===== src/rtl/axi4_ram_arbiter.sv =====
// Two-requester arbiter in front of a single AXI4-style RAM port: m0 fetches (read-only),
// m1 reads or writes. One transaction in flight; grant, latch, run AR/R or AW/W/B, respond.
module axi4_ram_arbiter #(
    parameter  int ADDR_W   = 32,
    parameter  int DATA_W   = 64,
    parameter  int ARB_MODE = 0,
    localparam int STRB_W   = DATA_W / 8
) (
    input  logic              i_clk,
    input  logic              i_rst_n,
    // fetch requester
    input  logic              i_m0_req,
    input  logic [ADDR_W-1:0] i_m0_addr,
    output logic              o_m0_gnt,
    output logic              o_m0_rvalid,
    output logic [DATA_W-1:0] o_m0_rdata,
    // data requester
    input  logic              i_m1_req,
    input  logic              i_m1_we,
    input  logic [ADDR_W-1:0] i_m1_addr,
    input  logic [DATA_W-1:0] i_m1_wdata,
    input  logic [STRB_W-1:0] i_m1_wstrb,
    output logic              o_m1_gnt,
    output logic              o_m1_rvalid,
    output logic [DATA_W-1:0] o_m1_rdata,
    output logic              o_m1_bdone,
    // RAM port
    output logic [ADDR_W-1:0] o_ram_araddr,
    output logic              o_ram_arvalid,
    input  logic              i_ram_arready,
    input  logic [DATA_W-1:0] i_ram_rdata,
    output logic [ADDR_W-1:0] o_ram_awaddr,
    output logic              o_ram_awvalid,
    input  logic              i_ram_awready,
    output logic [DATA_W-1:0] o_ram_wdata,
    output logic [STRB_W-1:0] o_ram_wstrb,
    output logic              o_ram_wvalid,
    input  logic              i_ram_wready,
    input  logic              i_ram_bvalid
);

    localparam logic [2:0] S_IDLE    = 3'd0;
    localparam logic [2:0] S_RD_ADDR = 3'd1;
    localparam logic [2:0] S_RD_DATA = 3'd2;
    localparam logic [2:0] S_WR_REQ  = 3'd3;
    localparam logic [2:0] S_WR_RESP = 3'd4;

    logic [2:0]        r_state;
    logic [2:0]        w_state_next;
    logic              r_run;
    logic              r_rr_m1;
    logic              r_owner_m1;
    logic [ADDR_W-1:0] r_addr;
    logic [DATA_W-1:0] r_wdata;
    logic [STRB_W-1:0] r_wstrb;
    logic              r_arvalid;
    logic              r_awvalid;
    logic              r_wvalid;

    logic              w_idle;
    logic              w_grant;
    logic              w_pick_m1;
    logic              w_gnt_m0;
    logic              w_gnt_m1;
    logic              w_grant_write;
    logic              w_ar_hs;
    logic              w_aw_hs;
    logic              w_w_hs;
    logic              w_aw_done;
    logic              w_w_done;
    logic [1:0]        w_rvalid;
    logic [DATA_W-1:0] w_rdata [2];

    // r_run keeps grants off while reset is held and for the release cycle,
    // so no gnt pulse can escape while the flops are still being cleared.
    assign w_idle        = (r_state == S_IDLE);
    assign w_grant       = w_idle && r_run && (i_m0_req || i_m1_req);
    assign w_pick_m1     = i_m1_req && ((ARB_MODE == 1) || !i_m0_req || r_rr_m1);
    assign w_gnt_m1      = w_grant && w_pick_m1;
    assign w_gnt_m0      = w_grant && !w_pick_m1;
    assign w_grant_write = w_gnt_m1 && i_m1_we;

    assign w_ar_hs   = r_arvalid && i_ram_arready;
    assign w_aw_hs   = r_awvalid && i_ram_awready;
    assign w_w_hs    = r_wvalid && i_ram_wready;
    assign w_aw_done = !r_awvalid || i_ram_awready;
    assign w_w_done  = !r_wvalid || i_ram_wready;

    always_comb begin
        w_state_next = r_state;
        case (r_state)
            S_IDLE: begin
                if (w_grant) begin
                    w_state_next = w_grant_write ? S_WR_REQ : S_RD_ADDR;
                end
            end
            S_RD_ADDR: begin
                if (w_ar_hs) begin
                    w_state_next = S_RD_DATA;
                end
            end
            S_RD_DATA: begin
                w_state_next = S_IDLE;
            end
            S_WR_REQ: begin
                if (w_aw_done && w_w_done) begin
                    w_state_next = S_WR_RESP;
                end
            end
            S_WR_RESP: begin
                if (i_ram_bvalid) begin
                    w_state_next = S_IDLE;
                end
            end
            default: begin
                w_state_next = S_IDLE;
            end
        endcase
    end

    always_ff @(posedge i_clk or negedge i_rst_n) begin
        if (!i_rst_n) begin
            r_state    <= S_IDLE;
            r_run      <= 1'b0;
            r_rr_m1    <= 1'b1;
            r_owner_m1 <= 1'b0;
            r_addr     <= '0;
            r_wdata    <= '0;
            r_wstrb    <= '0;
            r_arvalid  <= 1'b0;
            r_awvalid  <= 1'b0;
            r_wvalid   <= 1'b0;
        end else begin
            r_state <= w_state_next;
            r_run   <= 1'b1;
            if (w_grant) begin
                r_owner_m1 <= w_gnt_m1;
                r_rr_m1    <= !w_gnt_m1;
                r_addr     <= w_gnt_m1 ? i_m1_addr : i_m0_addr;
                if (w_gnt_m1) begin
                    r_wdata <= i_m1_wdata;
                    r_wstrb <= i_m1_wstrb;
                end
            end
            if (w_grant && !w_grant_write) begin
                r_arvalid <= 1'b1;
            end else if (w_ar_hs) begin
                r_arvalid <= 1'b0;
            end
            // AW and W retire independently; WR_REQ exits once both have.
            if (w_grant_write) begin
                r_awvalid <= 1'b1;
            end else if (w_aw_hs) begin
                r_awvalid <= 1'b0;
            end
            if (w_grant_write) begin
                r_wvalid <= 1'b1;
            end else if (w_w_hs) begin
                r_wvalid <= 1'b0;
            end
        end
    end

    // Per-requester read return: live pass-through when owning RD_DATA, else last value.
    generate
        for (genvar gi = 0; gi < 2; gi++) begin : g_rd
            logic [DATA_W-1:0] r_rdata_hold;

            assign w_rvalid[gi] = (r_state == S_RD_DATA) &&
                                  ((gi == 1) ? r_owner_m1 : !r_owner_m1);

            always_ff @(posedge i_clk or negedge i_rst_n) begin
                if (!i_rst_n) begin
                    r_rdata_hold <= '0;
                end else if (w_rvalid[gi]) begin
                    r_rdata_hold <= i_ram_rdata;
                end
            end

            assign w_rdata[gi] = w_rvalid[gi] ? i_ram_rdata : r_rdata_hold;
        end
    endgenerate

    assign o_m0_gnt      = w_gnt_m0;
    assign o_m1_gnt      = w_gnt_m1;
    assign o_m0_rvalid   = w_rvalid[0];
    assign o_m1_rvalid   = w_rvalid[1];
    assign o_m0_rdata    = w_rdata[0];
    assign o_m1_rdata    = w_rdata[1];
    assign o_m1_bdone    = (r_state == S_WR_RESP) && i_ram_bvalid;

    assign o_ram_araddr  = r_addr;
    assign o_ram_arvalid = r_arvalid;
    assign o_ram_awaddr  = r_addr;
    assign o_ram_awvalid = r_awvalid;
    assign o_ram_wdata   = r_wdata;
    assign o_ram_wstrb   = r_wstrb;
    assign o_ram_wvalid  = r_wvalid;

    a_one_grant: assert property (@(posedge i_clk) disable iff (!i_rst_n)
        !(o_m0_gnt && o_m1_gnt));
    a_ar_hold: assert property (@(posedge i_clk) disable iff (!i_rst_n)
        (r_arvalid && !i_ram_arready) |=> (r_arvalid && $stable(o_ram_araddr)));
    a_aw_hold: assert property (@(posedge i_clk) disable iff (!i_rst_n)
        (r_awvalid && !i_ram_awready) |=> (r_awvalid && $stable(o_ram_awaddr)));

endmodule


===== config.mk =====
export PLATFORM = asap7
export DESIGN_NAME = axi4_ram_arbiter
export DESIGN_NICKNAME = d
export VERILOG_FILES = /design/src/rtl/axi4_ram_arbiter.sv
export SDC_FILE = /design/constraint.sdc
export NUM_CORES = 1
export LEC_CHECK = 0
export ABC_AREA = 1
export BUFFER_PORTS_ARGS = -buffer_cell BUFx2_ASAP7_75t_R
export CAP_MARGIN = 20
export CORE_ASPECT_RATIO = 1.25
export CORE_MARGIN = 2.5
export CORE_UTILIZATION = 55
export CORNER = BC
export CTS_CLUSTER_DIAMETER = 15
export DETAILED_ROUTE_END_ITERATION = 7
export HOLD_SLACK_MARGIN = 6.0
export PLACE_DENSITY = 0.87
export REMOVE_ABC_BUFFERS = 1
export SYNTH_ARGS = -nofsm -noshare
export SYNTH_HDL_FRONTEND = slang
export SYNTH_SLANG_ARGS = --single-unit
export TNS_END_PERCENT = 100

===== constraint.sdc =====
# times in ps, capacitances in fF
create_clock -name i_clk -period 510 [get_ports i_clk]
set_input_delay 0 -clock i_clk [delete_from_list [all_inputs] [get_ports i_clk]]
set_output_delay 0 -clock i_clk [all_outputs]
set_load 5 [all_outputs]

# Yosys cells after proc, flatten, opt, wreduce, memory -nomap -nowiden

Cells that the tools add are included.

Multiplexer cells: 15
Eq/ne operators: 8
Reduce and logical (&&, ||, !) cells: 31

Operators with widths:

| cell                 | number |
|---|---|
| $mux W64             | 2 |
| $mux W32             | 1 |
| $logic_and A1 B1 Y1  | 14 |
| $mux W3              | 4 |
| $pmux W3 S4          | 1 |
| $logic_not A1 Y1     | 7 |
| $eq A3 B2 Y1 const B | 2 |
| $mux W1              | 6 |
| $ne A2 B2 Y1 const B | 3 |
| $reduce_bool A2 Y1   | 3 |
| $logic_or A1 B1 Y1   | 4 |
| $reduce_and A4 Y1    | 1 |
| $eq A3 B1 Y1 const B | 1 |
| $eq A3 B3 Y1 const B | 1 |
| $logic_not A3 Y1     | 1 |
| $mux W2              | 1 |
| $ne A2 B1 Y1 const B | 1 |
| $reduce_and A2 Y1    | 1 |

Register bits after elaboration: 241
Input port bits: 209
Output and inout bits: 272
Logic and storage cells: 66

# Depth between registers and ports, before layout

Gate-level depths: netlist (run 1).

Depth in word-level cells: 8
Depth in mapped cells: 8
Gate-level depth less buffers: 6

# Least setup slack after synthesis (run 1)

Ideal clock, no wire load.

Path type: reg2reg
Start: register r_state[1]
End: register g_rd[0].r_rdata_hold[54]
Buffers on the path: 2
Clock period less this slack: 203.8 ps
Library setup time: 16.0 ps
Stages on the path, launching flop included: 8
Data required time: 494.0 ps
Arrival: 187.9 ps
Setup slack: 306.2 ps
Cell sequence: DFFASRHQNx1 -> INVx1 -> AND3x1 -> NAND2x1 -> BUFx3 -> BUFx4f -> NAND2x1 -> OA21x2

Cells in the longest elaborated chain, start to end: 3

RTL lines:

| what                     | RTL line | source |
|---|---|---|
| start: declaration       | 48       | `logic [2:0] r_state;` |
| start signal: assignment | 134      | `r_state <= w_state_next;` |
| $eq A3 B2 Y1             | 169      | `assign w_rvalid[gi] = (r_state == S_RD_DATA) &&` |
| $logic_and A1 B1 Y1      | 169      |  |
| $mux W64                 | n/a      |  |
| via o_m0_rdata[54]       | 16       | `output logic [DATA_W-1:0] o_m0_rdata,` |
| end signal: assignment   | 176      | `r_rdata_hold <= i_ram_rdata;` |
| end: declaration         | 167      | `logic [DATA_W-1:0] r_rdata_hold;` |

The timed path passes the listed nets, and every way through them passes these cells.
A chain may end at the register's enable or synchronous reset.

# Worst setup path after layout (run 1)

Start: register r_state[1]
End: output port o_m1_rdata[36]

Cells in the longest elaborated chain, start to end: 3

RTL lines:

| what                | RTL line | source |
|---|---|---|
| $eq A3 B2 Y1        | 169      |  |
| $logic_and A1 B1 Y1 | 169      |  |
| $mux W64            | n/a      |  |
| end: declaration    | 25       | `output logic [DATA_W-1:0] o_m1_rdata,` |

No other way between the ends.

==> results of run 1 <==
[worst max-delay path: cells and delay by family, from the launching register on]
kind / cells / cell delay (ps)
simple gates: 3 / 105
buf+inv: 3 / 89
flops: 1 / 63
compound gates: 1 / 24
[layer usage]
layer	GRT usage [%]	wire [um]
M7	0	8
M6	0	8
M5	5.54	634
M4	10.3	1950
M3	26.0	3820
M2	27.8	1930
[power breakdown]
part	internal, mW	switching, mW
logic	1.29	1.79
clock network	0.363	0.270
registers	1.25	0.258
[cells by family (layout without fill, tap and decap cells)]
| kind of cell | count (synthesis) | after routing |
|---|---|---|
| AOI/OAI and AO/OA | 224 | 224 |
| and+or+nand+nor | 340 | 340 |
| other | 1 | 242 |
| buffers and inverters | 207 | 1471 |
| DFF | 241 | 241 |
[Yosys cell counts (all sizes together)]
cell and count:
NAND3 29, AO21 76, OAI21 5, DFFASRHQN 241, AND3 1, OA21 134
AOI21 9, NOR2 82, AND2 1, BUF 86, NAND2 224, AND4 1
TIEHI 1, NOR3 2, INV 121
[cell type report]
cell class / count / area [um^2]
repair buffers: 1304 / 95.6
fillers: 541 / 13.1
clock buffers: 46 / 7.26
inverters: 121 / 5.29
multi-input cells: 564 / 54.5
tie cells: 242 / 10.6
flip-flops and latches: 241 / 91.4
well taps: 138 / 4.02
[flip-flops by register name, indices dropped and copies added (netlist names)]
signal / cells
g_rd.r_rdata_hold: 128
o_ram_arvalid: 1
r_owner_m1: 1
r_rr_m1: 1
o_ram_araddr: 32
o_ram_wvalid: 1
o_ram_awvalid: 1
r_run: 1
o_ram_wdata: 64
r_state: 3
o_ram_wstrb: 8
[stage by stage]
stage	worst slack, ps	util, %
4_1_cts	129	83.8
6_report	87.7	95.4
3_3_place_gp	208	71.6
5_1_grt	93.9	95.4
3_5_place_dp	205	71.6
2_1_floorplan	34.2	-
[worst paths after layout]
kind / start / to / slack (ps) / cells after the start
worst max-delay path: r_state[1] / o_m1_rdata[36] / 88 / 7
worst min-delay path: i_m1_addr[20] / o_ram_araddr[20] / -48 / 4
worst max register to register: r_state[2] / o_ram_araddr[3] / 133 / 10
worst min register to register: g_rd[0].r_rdata_hold[32] / g_rd[0].r_rdata_hold[32] / 47 / 2
max in group asynchronous: i_rst_n / o_ram_araddr[6] / 384 / 9
min in group asynchronous: i_rst_n / r_rr_m1 / 8 / 8
[what timing repair did]
| item | in CTS | in global routing |
|---|---|---|
| hold endpoints to repair | 353 | 351 |
| resized for setup | 0 | 0 |
| hold buffers | 369 | 447 |
==> flow_summary_export.csv, run 1 <==
group,metric,value,unit
outcome,status,"finished, violations left",
outcome,violations,"negative hold slack",
power_and_ir_drop,ir_drop,7150,uV
sta,skew,6.57,ps
worst_setup_path,worstSetupEndpointType,"output pin",
route,vias,18900,
cts,clock_latency,76,ps
placed_design,place.gp.congestion,0.571,
global_route,grt_overflow,0,
cts,cts_sinks,241,
sta,rsz0062_at_grt,"false",
synth,synthAdderAreaFrac,0,%
cts,root_buffer,"BUFx4",
cts,cts_max_path_buffers,3,
worst_setup_path,crit_fanout,111,
layout,n_antenna_cell,0,
route,drtIter0Drc,760,
power_and_ir_drop,cellPowerDensity,19500,mW/mm^2
sta,hold_violations,116,
floorplanning,io_pins,481,
global_route,grt_pass1_wl,8.46,mm
synth,synth_area_leaders,"DFFASRHQNx1 58%, NAND2x1 12%, OA21x2 8.6%",
worst_setup_path,slowest_delay,63,ps
sta,final.setup.tns,0,ps
worst_setup_path,worstPathArrival,422,ps
worst_setup_path,path_cells,"INVx1 -> AND3x1 -> NAND2x2 -> BUFx6f -> NAND2x1 -> OA21x2 -> BUFx2",
worst_setup_path,crit_slowest_cell,"DFFASRHQNx1",
sta,max_freq,2.37,GHz
global_route,grt_max_degree,116,
global_route,grt_pass1_vias,13400,
floorplanning,initial_core_util,56.2,%
worst_setup_path,startpoint_type,"flop",
min_path,hold_class,"input pin to flop",
cts,postCtsSetupBuffers,0,
layout,layout.cells.non_filler,2656,
synth,synthSimpleGateAreaFrac,20.5,%
floorplanning,fp-row-count,69,
layout,nets,2709,
synth,synth_compound_area_share,13.9,%
placed_design,dp_hpwl,3.69,mm
cts,htreeDepth,1,
floorplanning,die_w,20.2,um
synth,synth_xor_xnor_area_share,0,%
route,route.detailed.drc,0,
route,wl,8.36,mm
synth,synth_cell_types,21,
job,cap_violations,0,
cts,cts_buffers,26,
global_route,gr-usage-all-layers,14.0,%
layout,final_cell_mix,"1,303 x BUFx2, 242 x TIEHIx1, 241 x DFFASRHQNx1, 221 x NAND2x1, 134 x OA21x2",
sta,worst_pin_slew,261,ps
floorplanning,die_height,24.0,um
layout,final_common_cell,"BUFx2",
synth,syn_area,158,um^2
synth,synth_comb_area_leader,"simple AND/OR/NAND/NOR gates",
layout,design_area,269,um^2
power_and_ir_drop,p_leak,134,nW
floorplanning,die_area,483,um^2
sta,period_needed,422,ps
sta,finalCritPeriodShare,82.8,%
placed_design,place_inst,1794,
synth,syn_inst,1013,
sta,setup_violations,0,
floorplanning,coreArea,282,um^2
sta,relSlewSlack,18.5,%
sta,whs,-47.7,ps
route,dr.pass1.iters,6,
synth,synth_top_area_share,57.7,%
cts,cts_tree,"built",
power_and_ir_drop,power.total,5.23,mW
route,vias_per_cell,7.11,
worst_setup_path,critPathKind,"flop to output pin",
layout,area_delta_synth_final,69.8,%
synth,synth.largest_area_cell,"DFFASRHQNx1",
worst_setup_path,crit_required,510,ps
synth,ys_ff_latch,241,
synth,yosysSeqAreaShare,57.7,%
placed_design,placedInstanceArea,202,um^2
sta,slew_viol_final,0,
synth,yosys_warnings,1,
cts,clk_pin_slew_worst_paths,14,ps
placed_design,port_buffers,480,
synth,synth_area_per_cell,0.156,um^2
route,wl_per_cell,3.15,um
route,antenna_left,0,
layout,drive_above_1_share,59.2,%
No activity file was read; power rests on OpenSTA's default activity.
==> run 2, diff against run 1 <==
--- a/config.mk
+++ b/config.mk
@@ -5,17 +5,17 @@
 export SDC_FILE = /design/constraint.sdc
 export NUM_CORES = 1
 export LEC_CHECK = 0
-export ABC_AREA = 1
+export ABC_AREA = 0
 export BUFFER_PORTS_ARGS = -buffer_cell BUFx2_ASAP7_75t_R
 export CAP_MARGIN = 20
 export CORE_ASPECT_RATIO = 1.25
 export CORE_MARGIN = 2.5
-export CORE_UTILIZATION = 55
+export CORE_UTILIZATION = 51
 export CORNER = BC
 export CTS_CLUSTER_DIAMETER = 15
 export DETAILED_ROUTE_END_ITERATION = 7
 export HOLD_SLACK_MARGIN = 6.0
-export PLACE_DENSITY = 0.87
+export PLACE_DENSITY = 0.82
 export REMOVE_ABC_BUFFERS = 1
 export SYNTH_ARGS = -nofsm -noshare
 export SYNTH_HDL_FRONTEND = slang
==> constraint.sdc (replaced) <==
# times in ps, capacitances in fF
create_clock -name i_clk -period 400 [get_ports i_clk]
set_input_delay 0 -clock i_clk [delete_from_list [all_inputs] [get_ports i_clk]]
set_output_delay 0 -clock i_clk [all_outputs]
set_load 5 [all_outputs]
==> run 2 against run 1 <==
The run still ends with negative hold slack unresolved. Synthesized cell count fell by 0.39%. Critical endpoint is now o_m0_rdata[50]. Clock-buffer cell count rose by 2. Largest cell class unchanged. Combinational power rose by 34%.
==> flow_summary_export.csv, run 2 <==
group,metric,value,unit
layout,final_common_cell,"BUFx2",
sta,slew_viol_final,0,
worst_setup_path,startpoint_type,"flop",
cts,htreeDepth,1,
layout,layout.cells.non_filler,2661,
layout,final_cell_mix,"1,308 x BUFx2, 242 x TIEHIx1, 241 x DFFASRHQNx1, 163 x NAND2x1, 161 x OA21x2",
cts,cts_tree,"built",
placed_design,place_inst,1793,
worst_setup_path,worstSetupEndpointType,"output pin",
layout,final_core_util,89.4,%
global_route,grt_overflow,0,
layout,fill_cells,841,
worst_setup_path,crit_slowest_cell,"DFFASRHQNx1",
sta,period_needed,356,ps
floorplanning,die_area,507,um^2
synth,yosysSeqAreaShare,58.5,%
sta,finalCritPeriodShare,89.1,%
layout,largest_register_ffs,128,
power_and_ir_drop,power.total,6.81,mW
worst_setup_path,critPathBufInv,3,
power_and_ir_drop,p_leak,138,nW
placed_design,port_buffers,480,
outcome,violations,"negative hold slack",
sta,setup_violations,0,
layout,drive_above_1_share,66.6,%
route,route.detailed.drc,0,
min_path,hold_class,"input pin to flop",
worst_setup_path,path_delay_family,"simple AND/OR/NAND/NOR gates",
power_and_ir_drop,cellPowerDensity,25500,mW/mm^2
worst_setup_path,path_cells,"INVx1 -> OR3x1 -> OR2x4 -> BUFx3 -> NAND2x1 -> OA21x2 -> BUFx2",
cts,cts_sinks,241,
sta,max_freq,2.81,GHz
layout,nets,2708,
cts,clk_pin_slew_worst_paths,13,ps
synth,async_flop_share,100,%
placed_design,place.gp.congestion,0.554,
route,drtIter0Drc,528,
power_and_ir_drop,ir_drop,11900,uV
cts,root_buffer,"BUFx4",
floorplanning,die_height,24.6,um
synth,syn_area,156,um^2
worst_setup_path,critPathKind,"flop to output pin",
sta,whs,-46.3,ps
route,vias_per_cell,6.87,
cts,cts_buffers,27,
job,cap_violations,0,
sta,final.setup.tns,0,ps
global_route,grt_pass1_wl,8.51,mm
synth,synth_area_leaders,"DFFASRHQNx1 59%, OA21x2 11%, NAND2x1 9.1%",
layout,n_antenna_cell,0,
outcome,status,"finished, violations left",
layout,area_delta_synth_final,71.2,%
synth,synth_top_area_share,58.5,%
synth,yosys_warnings,1,
global_route,grt_pass1_vias,13500,
sta,skew,6.95,ps
sta,relSlewSlack,45.0,%
route,vias,18300,
floorplanning,io_pins,481,
worst_setup_path,crit_fanout,48,
floorplanning,initial_core_util,52.2,%
cts,clock_latency,75,ps
synth,synth_area_per_cell,0.155,um^2
sta,hold_violations,72,
route,wl,7.88,mm
synth,yosys-top-cells-count,"241 x DFFASRHQNx1, 163 x NAND2x1, 161 x OA21x2",
synth,yosysMostFrequentCell,"DFFASRHQNx1",
layout,max_flop_register,"g_rd.r_rdata_hold",
placed_design,dp_hpwl,3.73,mm
synth,synth_top_flop_cell,"DFFASRHQNx1",
cts,cts_resized,0,
route,dr.pass1.iters,4,
route,wl_per_cell,2.96,um
global_route,gr-usage-all-layers,13.3,%
synth,synth.largest_area_cell,"DFFASRHQNx1",
floorplanning,fp-row-count,71,
sta,setup_slack,43.5,ps
placed_design,post-place-ws,140,ps
synth,synth_cell_types,21,
worst_setup_path,slowest_delay,47,ps
route,antenna_left,0,
synth,syn_inst,1009,
global_route,grt_max_degree,117,
floorplanning,coreArea,299,um^2
synth,ys_ff_latch,241,
worst_setup_path,crit_required,400,ps
floorplanning,die_w,20.7,um
sta,worst_pin_slew,176,ps
cts,cts_max_path_buffers,3,
sta,rsz0062_at_grt,"false",
worst_setup_path,worstPathArrival,356,ps
## run 2: cell count changes in the layout (fill, tap and decap cells not counted), sizes merged, moves of 2 or more
cell	previous run	this run
NAND2	224	163
BUF	1350	1359
OA21	134	161
AO21	76	108
AOI21	9	3
OR2	0	3
NAND3	29	0
OR3	0	6
OA22	0	2
INV	121	117
NOR2	82	3
NOR3	2	0
AND2	1	104
## run 2: layer usage
| layer | wire length (um) | up-vias | track usage [%] |
|---|---|---|---|
| M2 | 1790 | 9190 | 24.0 |
| M5 | 596 | 2 | 5.18 |
| M7 | 0 | - | 0 |
| M4 | 1720 | 467 | 10.9 |
| M6 | 0 | 0 | 0 |
| M3 | 3770 | 2754 | 25.8 |
| M1 | - | 5867 | - |
## run 2: tightest hold or removal path: stages
cell and delay, ps:
BUFx2 10, AO21x1 14, OA21x2 16
## run 2: report_power, final
part	switching, mW	internal, mW
Combinational	2.40	1.74
Clock	0.351	0.465
Sequential	0.260	1.59
Total	3.01	3.79
## run 2: timing repair
action	CTS	global route
hold endpoints to repair	351	278
hold buffers	371	447
setup buffers	0	0
## run 2: per-stage QoR
step           area [um^2]  hold WS (ps)
2_1_floorplan          159         -25.8
3_3_place_gp           200          8.55
3_5_place_dp           200          8.92
4_1_cts                234         -57.5
5_1_grt                267         -48.8
6_report               267         -46.3
## run 2: worst paths after layout
kind,to,slack [ps],from,depth (start not counted)
max,o_m0_rdata[50],44,r_state[2],7
max reg2reg,o_ram_wdata[2],85,r_state[1],8
min in group asynchronous,g_rd[1].r_rdata_hold[52],12,i_rst_n,6
max in group asynchronous,o_ram_wdata[21],200,i_rst_n,8
min reg2reg,r_rr_m1,46,r_rr_m1,1
min,o_ram_araddr[12],-46,i_m0_addr[12],3
## run 2: cells by family (layout without fill, tap and decap cells)
group	after synthesis	in the layout	synth area share (%)
buffers and inverters	207	1476	7.93
DFF	241	241	58.5
and+or+nand+nor	282	282	15.8
other	1	242	0.0280
AOI/OAI and AO/OA	278	278	17.7
## run 2: final cells by class
class | count | area (um^2) | share of cell area (%)
clock buffer | 48 | 7.35 | 2.75
clock inverter | 1 | 0.0729 | 0.0273
inverter | 116 | 5.10 | 1.91
multi-input combinational | 560 | 52.4 | 19.6
sequential | 241 | 91.4 | 34.2
tap | 142 | 4.14 | 1.55
tie | 242 | 10.6 | 3.96
timing repair buffer | 1311 | 96.3 | 36.0
